### config.mk
export PLATFORM = ihp-sg13g2
export DESIGN_NAME = clock_divider_prog
export DESIGN_NICKNAME = d
export VERILOG_FILES = /design/src/rtl/clock_divider_prog.sv
export SDC_FILE = /design/constraint.sdc
export NUM_CORES = 1
export LEC_CHECK = 0
export BUFFER_PORTS_ARGS = -buffer_cell sg13g2_buf_2
export CAP_MARGIN = 20
export CORE_ASPECT_RATIO = 0.9
export CORE_MARGIN = 24
export CORE_UTILIZATION = 45
export DETAILED_ROUTE_END_ITERATION = 8
export PLACE_DENSITY_LB_ADDON = 0.1
export REMOVE_ABC_BUFFERS = 1
export SYNTH_ARGS = -nofsm -noshare
export SYNTH_HDL_FRONTEND = slang
export SYNTH_SLANG_ARGS = --single-unit
### constraint.sdc
create_clock -name clk -period 2.4 [get_ports clk]
set_input_delay 0.36 -clock clk [delete_from_list [all_inputs] [get_ports clk]]
set_output_delay 0.36 -clock clk [all_outputs]
set_load 0.05 [all_outputs]
### src/rtl/clock_divider_prog.sv
// Runtime-programmable clock-enable generator: divides clk by a loadable ratio and
// produces a tick strobe, a near-50% divided clock, the live count, and one-shot support.
module clock_divider_prog #(
  parameter int WIDTH       = 16,
  parameter int DEFAULT_DIV = 50000
) (
  input  logic             clk,
  input  logic             reset,
  input  logic             enable,
  input  logic [WIDTH-1:0] div_value,
  input  logic             div_load,
  input  logic             mode,
  input  logic             start,
  output logic             tick,
  output logic             div_clk,
  output logic [WIDTH-1:0] data_clk,
  output logic             busy,
  output logic             load_ack
);

  localparam logic [WIDTH-1:0] MIN_DIV     = WIDTH'(2);
  localparam logic [WIDTH-1:0] DEF_RAW     = WIDTH'(DEFAULT_DIV);
  localparam logic [WIDTH-1:0] DEF_CLAMPED = (DEF_RAW < MIN_DIV) ? MIN_DIV : DEF_RAW;

  function automatic logic [WIDTH-1:0] clamp_div(input logic [WIDTH-1:0] v);
    return (v < MIN_DIV) ? MIN_DIV : v;
  endfunction

  logic [WIDTH-1:0] count_q, count_d;
  logic [WIDTH-1:0] active_div_q, active_div_d;
  logic [WIDTH-1:0] pending_div_q, pending_div_d;
  logic             pending_valid_q, pending_valid_d;
  logic             mode_q, mode_d;
  logic             busy_q, busy_d;
  logic             tick_q, tick_d;
  logic             div_clk_q, div_clk_d;
  logic             load_ack_q, load_ack_d;

  logic             running;
  logic             count_en;
  logic             wrap;
  logic             apply;

  assign running  = ~mode_q | busy_q;
  assign count_en = running & enable;
  assign wrap     = count_en & (count_q == (active_div_q - WIDTH'(1)));
  // Pending ratio goes live at a period boundary, or right away when nothing is counting.
  assign apply    = pending_valid_q & (wrap | (~running & enable));

  always_comb begin
    count_d         = count_q;
    active_div_d    = active_div_q;
    pending_div_d   = pending_div_q;
    pending_valid_d = pending_valid_q;
    mode_d          = mode_q;
    busy_d          = busy_q;
    div_clk_d       = div_clk_q;
    tick_d          = wrap;
    load_ack_d      = apply;

    if (count_en) begin
      count_d   = wrap ? '0 : count_q + WIDTH'(1);
      div_clk_d = (count_q < (active_div_q >> 1));
    end

    if (apply) begin
      active_div_d    = pending_div_q;
      pending_valid_d = 1'b0;
    end
    // A capture on the same edge as an apply is kept for the following boundary.
    if (div_load) begin
      pending_div_d   = clamp_div(div_value);
      pending_valid_d = 1'b1;
    end

    if (wrap || (mode_q && !busy_q)) begin
      mode_d = mode;
    end

    if (busy_q && wrap) begin
      busy_d = 1'b0;
    end else if (!busy_q && mode_q && start) begin
      busy_d = 1'b1;
    end
  end

  always_ff @(posedge clk) begin
    if (reset) begin
      count_q         <= '0;
      active_div_q    <= DEF_CLAMPED;
      pending_div_q   <= DEF_CLAMPED;
      pending_valid_q <= 1'b0;
      mode_q          <= mode;
      busy_q          <= 1'b0;
      tick_q          <= 1'b0;
      div_clk_q       <= 1'b0;
      load_ack_q      <= 1'b0;
    end else begin
      count_q         <= count_d;
      active_div_q    <= active_div_d;
      pending_div_q   <= pending_div_d;
      pending_valid_q <= pending_valid_d;
      mode_q          <= mode_d;
      busy_q          <= busy_d;
      tick_q          <= tick_d;
      div_clk_q       <= div_clk_d;
      load_ack_q      <= load_ack_d;
    end
  end

  assign tick     = tick_q;
  assign div_clk  = div_clk_q;
  assign data_clk = count_q;
  assign busy     = busy_q;
  assign load_ack = load_ack_q;

endmodule

# Word-level counts from Yosys, hierarchy flattened
# Cells that the tools add are included.
[word_totals] word_cells=36 reg_bits=54 input_bits=22 output_inout_bits=20
[op_classes] eq_ne=1 bitwise=8 n_reduce_logical=8 magnitude_cmp=2 n_addsub=2 n_mux=6
[ops] op="16-bit 2-to-1 mux" n=2
[ops] op="16-bit by 1-bit adder with 16-bit output, second input constant" n=1
[ops] op="16-bit equality test" n=1
[ops] op="16-bit by 15-bit less-than comparator with 1-bit output" n=1
[ops] op="16-bit by 2-bit less-than comparator with 1-bit output, second input constant" n=1
[ops] op="16-bit by 1-bit subtractor with 16-bit output, second input constant" n=1
[ops] op="1-bit AND" n=4
[ops] op="1-bit 2-to-1 mux" n=4
[ops] op="2-bit nonzero test" n=2
[ops] op="1-bit logical AND" n=3
[ops] op="1-bit inverter" n=2
[ops] op="1-bit OR" n=2
[ops] op="2-bit OR reduction" n=1
[ops] op="1-bit logical NOT" n=1
[ops] op="1-bit logical OR" n=1

# Depth between registers and ports, before layout
# Gate-level depths: netlist (run 1).
[logic_depth] ltp_word=8 depth_mapped=10 depth_no_buf=7

# Worst setup path before layout (run 1)
# Ideal clock, no wire load.
[synth_path] path_type="register to register" startpoint="register count_q[8], in the netlist data_clk[8]" endpoint="register active_div_q[13]" setup_time_ns=0.122 required_time_ns=2.278 synth_period_minus_slack_ns=1.832 path_slack_ns=0.568 arrival_ns=1.711 path_buffers=3 stages_incl_launch_ff=11 path_cell_list="dfrbpq_1 buf_1 xnor2_1 and4_1 nor4_1 nor4_1 and2_1 a21o_1 buf_8 buf_16 mux2_1"
[synth_via] elab_chain_len=4
[synth_lines] item="start, declared" line="29" source="logic [WIDTH-1:0] count_q, count_d;"
[synth_lines] item="start signal, assigned" line="99" source="count_q <= count_d;"
[synth_lines] item="16-bit equality test" line="46" source="assign wrap = count_en & (count_q == (active_div_q - WIDTH'(1)));"
[synth_lines] item="1-bit AND" line="46"
[synth_lines] item="1-bit OR" line="48" source="assign apply = pending_valid_q & (wrap | (~running & enable));"
[synth_lines] item="1-bit AND" line="48"
[synth_lines] item="end signal, assigned" line="100" source="active_div_q <= active_div_d;"
[synth_lines] item="end, declared" line="30" source="logic [WIDTH-1:0] active_div_q, active_div_d;"
# No other way between the ends.
# A chain may end at the register's enable or synchronous reset.

# Worst setup path in the final report (run 1)
[layout_path] startpoint="register active_div_q[1]" endpoint="register active_div_q[2]"
[layout_via] elab_chain_len=5
[layout_lines] item="16-bit by 1-bit subtractor with 16-bit output" line="46"
[layout_lines] item="16-bit equality test" line="46"
[layout_lines] item="1-bit AND" line="46"
[layout_lines] item="1-bit OR" line="48"
[layout_lines] item="1-bit AND" line="48"
# No other way between the ends.

==> results of run 1 <==
[sequential cells by signal, indices dropped and copies added (netlist names)]
register	flops
busy	1
tick	1
div_clk	1
pending_div_q	16
active_div_q	16
mode_q	1
load_ack	1
data_clk	16
pending_valid_q	1
[critical path: stages (launching register included)]
cell and delay, ps:
dfrbpq_1 240, or4_1 310, or4_1 280, nor4_1 200, nor3_1 70, a221oi_1 180, a21o_1 180, buf_1 220
mux2_2 230
[cell type report]
type                    instances  area, µm²  area share [%]
multi-input cells             289       3030            44.2
clock inverters                 2       10.9           0.159
inverters                      19        103            1.51
clock buffers                   9        131            1.91
flip-flops and latches         54       2650            38.6
repair buffers                 64        539            7.87
tie cells                      54        392            5.72
[layout by cell type, fill, tap and decap left out, types with 17 or more instances in the layout]
master    Yosys  layout
buf_2         2      41
dfrbpq_1     54      54
buf_1        10      23
nand3_1      17      17
nand2_1      48      48
nor2_1       28      28
tiehi         1      54
nor2b_1      30      30
inv_1        19      21
a21oi_1      17      17
[final timing paths]
check	start	slack, ps	to
hold / removal	reset	270	pending_div_q[13]
setup reg to reg	active_div_q[1]	380	active_div_q[2]
hold reg to reg	pending_div_q[3]	310	pending_div_q[3]
setup / recovery	active_div_q[1]	380	active_div_q[2]
[metal layers]
layer	vias up	part of all wire, %	GRT usage, %
Metal2	1197	50	13.3
Metal5	-	0	0
Metal3	40	48	9.86
Metal1	1508	-	-
Metal4	0	2.0	0
[cell families (layout without fill, tap and decap cells)]
logic type | after synthesis | count (layout)
XOR/XNOR | 27 | 27
AND/OR/NAND/NOR | 198 | 198
buffers and inverters | 39 | 94
other | 1 | 54
flip-flops | 54 | 54
AO/OA/AOI/OAI | 45 | 45
multiplexers | 19 | 19
[power by group]
part,internal [mW],total [mW],switching [mW]
Combinational,0.0463,0.115,0.0686
Clock,0.141,0.334,0.192
Sequential,1.22,1.24,0.0141
==> flow_summary.ini, run 1 <==
[grt]
grt_max_degree = 9
grt_pass1_vias = 2844
grt_usage_pct = 5.71
antenna_found_initial = 0
grt_pass1_wl_um = 17500
grt_overflow = 0

[sta]
fin_crit_sh_pct = 84.2
finalWorstSetupSlack_ps = 379
finalSetupTns_ps = 0
fin_crit_ps = 2020
fmax_mhz = 495
fanout_violations = 0
fin_skew_ps = 5.63
hold_violations = 0
worst_slew_pin_slew_ps = 307
drv_slew = 0
relSlewSlack_pct = 87.8
rsz0062_at_grt = false
whs_ps = 271
setup_viol_count_final = 0

[pwr]
fin_total_pwr_mw = 1.68
peakVddDrop_mv = 4.44
p_leak_nw = 395
power.density_nw_per_um2 = 246

[critical_path]
r2r_cells = 8
criticalPathCategory = reg2reg
critPathMaxFanout = 8
worstPathRequired_ps = 2520
startpoint_type = flop
cp.arrival_ps = 2140
end_kind = flop

[final_layout]
drive_above_1_share_pct = 12.4
fillers = 790
fin_util_pct = 53.1
post-route-cell-area_um2 = 6850
final_nets = 513
antenna_cells = 0
instances_no_fill = 491
syn_to_final_growth_pct = 13.4

[synthesis]
yosys.area.top_type = dfrbpq_1
yosysUniqueCellTypes = 34
synth-simple-area-share_pct = 29.8
synth_ff_type = dfrbpq_1
synthTopCellsByCount = 54 x dfrbpq_1, 48 x nand2_1, 30 x nor2b_1
synthMuxAreaShare_pct = 5.92
ys_ff_latch = 54
synth.most_common_cell = dfrbpq_1
seq_area_frac_synth_pct = 43.8
yosysTopAreaCellShare_pct = 43.8
ys_top_cells_by_area = dfrbpq_1 44%, nand2_1 5.8%, nor2b_1 4.5%, mux2_1 3.6%, nor2_1 3.4%
synth-warning-count = 1
synth.avg_cell_area_um2 = 15.8
synth_xor_area_share_pct = 6.49
syn_area_um2 = 6040
synth_compound_area_share_pct = 7.99
syn_inst = 383
synth_comb_area_leader = simple AND/OR/NAND/NOR gates

[floorplanning]
n_tap_cell = 0
core_um2 = 12900
pin_count = 42
rows = 28
start_util_pct = 46.8
dieWidth_um = 170
die_area_um2 = 26900
die_height_um = 158

[route]
vias_per_cell = 5.59
ant_nets = 0
metal3WireLength_um = 5170
route.metal4.wl_um = 214
routed_wl_um = 10900
vias = 2745
dr.pass1.iters = 4
drcViolationCount = 0
drt-metal2-wl_um = 5490
drtIter0Drc = 179
wl_per_cell_um = 22.1

[clock_tree]
numCtsBuffers = 9
hold_buffers = 0
clk_pin_slew_ps = 50
cts_max_path_buffers = 2
cts_root_buf = buf_4
cts_tree = done
h-tree-depth = 3
ctsResizeCount = 0
postCtsSetupRepairBufs = 0
clkLatencyLatePin_ps = 230
cts.sinks = 54

[placed_design]
gp_congestion = 0.495
portBuffers = 41
hpwl_um = 8730
dp_cells = 480
placed_area_um2 = 6710
dp_slack_ps = 321

[min_path]
hold_class = in2reg
hold_depth = 2

[run_status]
outcome = complete, no violations

[run]
cap_violations = 0
Power figures use the tool's default switching activity.
==> inputs of run 2 (changes only) <==
==> constraint.sdc (replaced) <==
create_clock -name clk -period 1.8 [get_ports clk]
set_input_delay 0.27 -clock clk [delete_from_list [all_inputs] [get_ports clk]]
set_output_delay 0.27 -clock clk [all_outputs]
set_load 0.05 [all_outputs]
==> run 2 against run 1 <==
- via count grew 2.8%
- wire length is 0.75% higher
- final area increased by 3.8%
- hold slack worse by 84 ps
- clock skew up 6.4 ps
- core utilization increased by 2.0 points
- combinational power increased by 39%
- sequential share of layout area decreased by 1.4 points
- critical path type unchanged
- largest cell class unchanged
==> flow_summary.ini, run 2 (synthesis results as in run 1) <==
[route]
wl_per_cell_um = 21.2
ant_nets = 0
dr.pass1.iters = 4
drcViolationCount = 0
routed_wl_um = 11000
drtIter0Drc = 171
vias = 2822
vias_per_cell = 5.47

[sta]
fanout_violations = 0
relSlewSlack_pct = 91.5
finalSetupTns_ps = 0
setup_viol_count_final = 0
fin_skew_ps = 12.0
drv_slew = 0
fmax_mhz = 595
rsz0062_at_grt = false
hold_violations = 0
finalWorstSetupSlack_ps = 120
fin_crit_sh_pct = 93.3
fin_crit_ps = 1680
worst_slew_pin_slew_ps = 214

[critical_path]
worst_path_max_delay_cell = or4_1
crit_start = active_div_q[3]
end_kind = flop
cpPeakStageDelay_ps = 260
r2r_end = active_div_q[15]
startpoint_type = flop
r2r_cells = 9
worstPathRequired_ps = 1910
critPathMaxFanout = 8
cp.arrival_ps = 1790
r2r_slack_ps = 120
path_cells = or4_1, buf_1, o21ai_1, nand4_1, nor4_2, and2_1, a21o_2, buf_8, mux2_2
criticalPathCategory = reg2reg
regToRegStartpoint = active_div_q[3]
endpoint = active_div_q[15]

[floorplanning]
dieWidth_um = 170
core_um2 = 12900
pin_count = 42
die_height_um = 158
die_area_um2 = 26900
rows = 28
start_util_pct = 46.8
n_tap_cell = 0

[run_status]
outcome = complete, no violations

[run]
cap_violations = 0

[grt]
grt_overflow = 0
grt_max_degree = 9
grt_pass1_wl_um = 17900
antenna_found_initial = 0
grt_pass1_vias = 2987
grt_usage_pct = 5.78

[final_layout]
layout_common_cells = 54 x tiehi, 53 x dfrbpq_1, 48 x nand2_1
syn_to_final_growth_pct = 17.7
mostFrequentLayoutCell = tiehi
instances_no_fill = 516
fillers = 760
drive_above_1_share_pct = 14.0
multiInputGateArea_um2 = 3060
antenna_cells = 0
seq_area_um2 = 2650
final_nets = 538
post-route-cell-area_um2 = 7110

[pwr]
peakVddDrop_mv = 3.34
fin_total_pwr_mw = 2.26
power.density_nw_per_um2 = 317
p_leak_nw = 386

[placed_design]
portBuffers = 41
gp_congestion = 0.496
hpwl_um = 8790
dp_cells = 498
dp_slack_ps = -20.7
placed_area_um2 = 6880

[clock_tree]
cts.sinks = 54
h-tree-depth = 3
cts_root_buf = buf_4
clk_pin_slew_ps = 50
numCtsBuffers = 9
cts_max_path_buffers = 2
cts_tree = done
hold_buffers = 0
clkLatencyLatePin_ps = 240

[min_path]
min_from = reset
hold_class = in2reg
run 2: changes by cell type in the layout (fill, tap and decap cells not counted):
| cell | previous run | this run |
|---|---|---|
| buf_1 | 23 | 42 |
| buf_2 | 41 | 45 |
| nor4_1 | 11 | 8 |
| nor4_2 | 2 | 5 |
| buf_8 | 0 | 2 |
| a21o_1 | 4 | 3 |
| a21o_2 | 0 | 1 |
| dfrbpq_1 | 54 | 53 |
| dfrbpq_2 | 0 | 1 |
run 2: worst max-delay path, delay by kind of cell, from the launching register on:
kind            cells  cell delay [ps]
flops               1              190
compound gates      2              240
mux                 1              170
simple gates        4              740
buf+inv             2              230
run 2: how the worst min path moves through the flow:
stage / end / depth (start not counted)
floorplan: pending_div_q[0] / 2
global placement: mode_q / 2
detailed placement: mode_q / 2
CTS: pending_div_q[13] / 2
global route: pending_div_q[13] / 2
finish: pending_div_q[13] / 2
run 2: layout make-up:
cell class,count,share of cell area (%)
clock buffers,9,1.84
clock inverters,2,0.153
inverters,19,1.45
multi-input cells,289,43.1
flip-flops and latches,54,37.2
tie cells,54,5.51
repair buffers,89,10.7
run 2: per-stage QoR:
stage          utilization [%]  hold slack (ps)
2_1_floorplan                -              269
3_3_place_gp              53.3              286
3_5_place_dp              53.3              290
4_1_cts                   54.5              174
5_1_grt                   55.1              167
6_report                  55.1              186
run 2: metal layers:
metal   track usage (%)  vias up  wire [µm]
Metal1                -     1562          -
Metal2             13.3     1210       5310
Metal3             10.1       50       5320
Metal4            0.103        0        330
Metal5                0        -          0
run 2: what timing repair did:
item / 4_1_cts / 5_1_grt
setup endpoints to repair: 15 / 33
gates resized for setup: 1 / 5
setup buffers: 1 / 6
pin swaps: 1 / 9
run 2: power breakdown:
group,internal (mW),switching [mW],total [mW]
Sequential,1.63,0.0170,1.65
Combinational,0.0679,0.0922,0.160
Clock,0.188,0.262,0.451
Total,1.88,0.371,2.26
==> inputs of run 3 (changes only) <==
--- a/config.mk
+++ b/config.mk
@@ -11,7 +11,7 @@
 export CORE_MARGIN = 24
 export CORE_UTILIZATION = 45
 export DETAILED_ROUTE_END_ITERATION = 8
-export PLACE_DENSITY_LB_ADDON = 0.1
+export PLACE_DENSITY = 0.66
 export REMOVE_ABC_BUFFERS = 1
 export SYNTH_ARGS = -nofsm -noshare
 export SYNTH_HDL_FRONTEND = slang
==> run 3 against run 2 <==
- clock skew up 0.69 ps
- combinational power up 5%
- setup slack worse by 43 ps
- global-route usage up 0.27 points
- critical path type unchanged
- core utilization down 0.18 points
- first-iteration DRC count up 5.3%
- fmax down 2.5%
==> flow_summary.ini, run 3 (synthesis results as in run 1) <==
[route]
ant_nets = 0
drtIter0Drc = 180
wl_per_cell_um = 22.4
routed_wl_um = 11600
drcViolationCount = 0
vias_per_cell = 5.58
dr.pass1.iters = 4
vias = 2879

[pwr]
peakVddDrop_mv = 4.51
p_int_mw = 1.89
switchingPower_mw = 0.378
seqPwrFrac_pct = 72.6
p_leak_nw = 387
power.density_nw_per_um2 = 320
p_sw_share_pct = 16.7
clkPwrFrac_pct = 20.0
power.share.combinational_pct = 7.4

[final_layout]
final_nets = 538
fillers = 763
multiInputGateArea_um2 = 3040
antenna_cells = 0
seq_area_um2 = 2650
post-route-cell-area_um2 = 7090
drive_above_1_share_pct = 13.4
syn_to_final_growth_pct = 17.3
layout_common_cells = 54 x dfrbpq_1, 54 x tiehi, 48 x nand2_1

[placed_design]
placed_area_um2 = 6870
dp_slack_ps = -10.2
hpwl_um = 9200
portBuffers = 41
gp_congestion = 0.527

[critical_path]
startpoint_type = flop
cpMostUsedCell = or4_1
cpPeakStageDelay_ps = 260
worst_path_max_delay_cell = or4_1
criticalPathCategory = reg2reg
cp.arrival_ps = 1840
crit_family = simple AND/OR/NAND/NOR gates
r2r_cells = 8
end_kind = flop
path_cells = or4_1, or4_1, nor4_1, nor3_1, a221oi_1, a21o_2, buf_8, mux2_2
crit_buf_inv = 1
cp.depth = 8
critPathMaxFanout = 8
worstPathRequired_ps = 1920
r2r_slack_ps = 80

[run]
cap_violations = 0

[floorplanning]
die_height_um = 158
core_um2 = 12900
rows = 28
die_area_um2 = 26900
dieWidth_um = 170
start_util_pct = 46.8
n_tap_cell = 0
pin_count = 42

[grt]
grt_pass1_vias = 2965
grt_usage_pct = 6.05
grt_max_degree = 9
grt_overflow = 0
grt_pass1_wl_um = 18600
antenna_found_initial = 0

[sta]
fin_crit_sh_pct = 95.7
fin_crit_ps = 1720
fmax_mhz = 581
relSlewSlack_pct = 90.8
fin_skew_ps = 12.7
finalWorstSetupSlack_ps = 77.5
fanout_violations = 0
drv_slew = 0
setup_viol_count_final = 0
hold_violations = 0
whs_ps = 176
finalSetupTns_ps = 0
worst_slew_pin_slew_ps = 230
rsz0062_at_grt = true

[min_path]
hold_depth = 2
hold_class = in2reg

[clock_tree]
hold_buffers = 0
cts_max_path_buffers = 2
cts_root_buf = buf_4
cts_tree = done
h-tree-depth = 3
numCtsBuffers = 9
clk_pin_slew_ps = 50
cts.sinks = 54
clkLatencyLatePin_ps = 250

[run_status]
outcome = complete, no violations
-- run 3: cell types whose count changed in the layout (fill, tap and decap cells not counted) --
| cell | change |
|---|---|
| nor4_2 | -2 |
| dfrbpq_1 | +1 |
| nor4_1 | +2 |
| dfrbpq_2 | -1 |
-- run 3: final timing paths --
kind | startpoint | endpoint
max | active_div_q[0] | active_div_q[0]
max reg2reg | active_div_q[0] | active_div_q[0]
min reg2reg | mode_q | mode_q
min | reset | pending_div_q[12]
-- run 3: layout make-up --
class	count	area share [%]
Inverter	19	1.46
Tie cell	54	5.53
Timing Repair Buffer	89	10.7
Clock inverter	2	0.154
Multi-Input combinational cell	289	42.9
Sequential cell	54	37.3
Clock buffer	9	1.84
-- run 3: power by group through the flow --
stage / combinational (mW) / sequential (mW) / clock [mW]
floorplan: 0.0790 / 1.68 / 0
global placement: 0.162 / 1.67 / 0
detailed placement: 0.165 / 1.67 / 0
CTS: 0.166 / 1.64 / 0.471
global route: 0.188 / 1.64 / 0.518
finish: 0.168 / 1.64 / 0.453
-- run 3: through the flow --
stage / power (mW) / std cells / util, %
2_1_floorplan: 1.76 / 416 / -
3_3_place_gp: 1.83 / 498 / 53.3
3_5_place_dp: 1.83 / 498 / 53.3
4_1_cts: 2.28 / 510 / 54.5
5_1_grt: 2.35 / 516 / 54.9
6_report: 2.26 / 516 / 54.9
-- run 3: timing repair --
action                                  4_1_cts  5_1_grt
setup buffers                                 1        6
endpoints found under the setup margin       18       29
pin swaps                                     1        4
gates resized for setup                       2        2
endpoints found under the hold margin         0        0
-- run 3: per-layer routing --
metal | up-vias | global-route usage (%) | routed length, µm
Metal3 | 64 | 10.2 | 5480
Metal4 | 0 | 0.103 | 347
Metal1 | 1558 | - | -
Metal2 | 1257 | 14.4 | 5760
Metal5 | - | 0 | 0
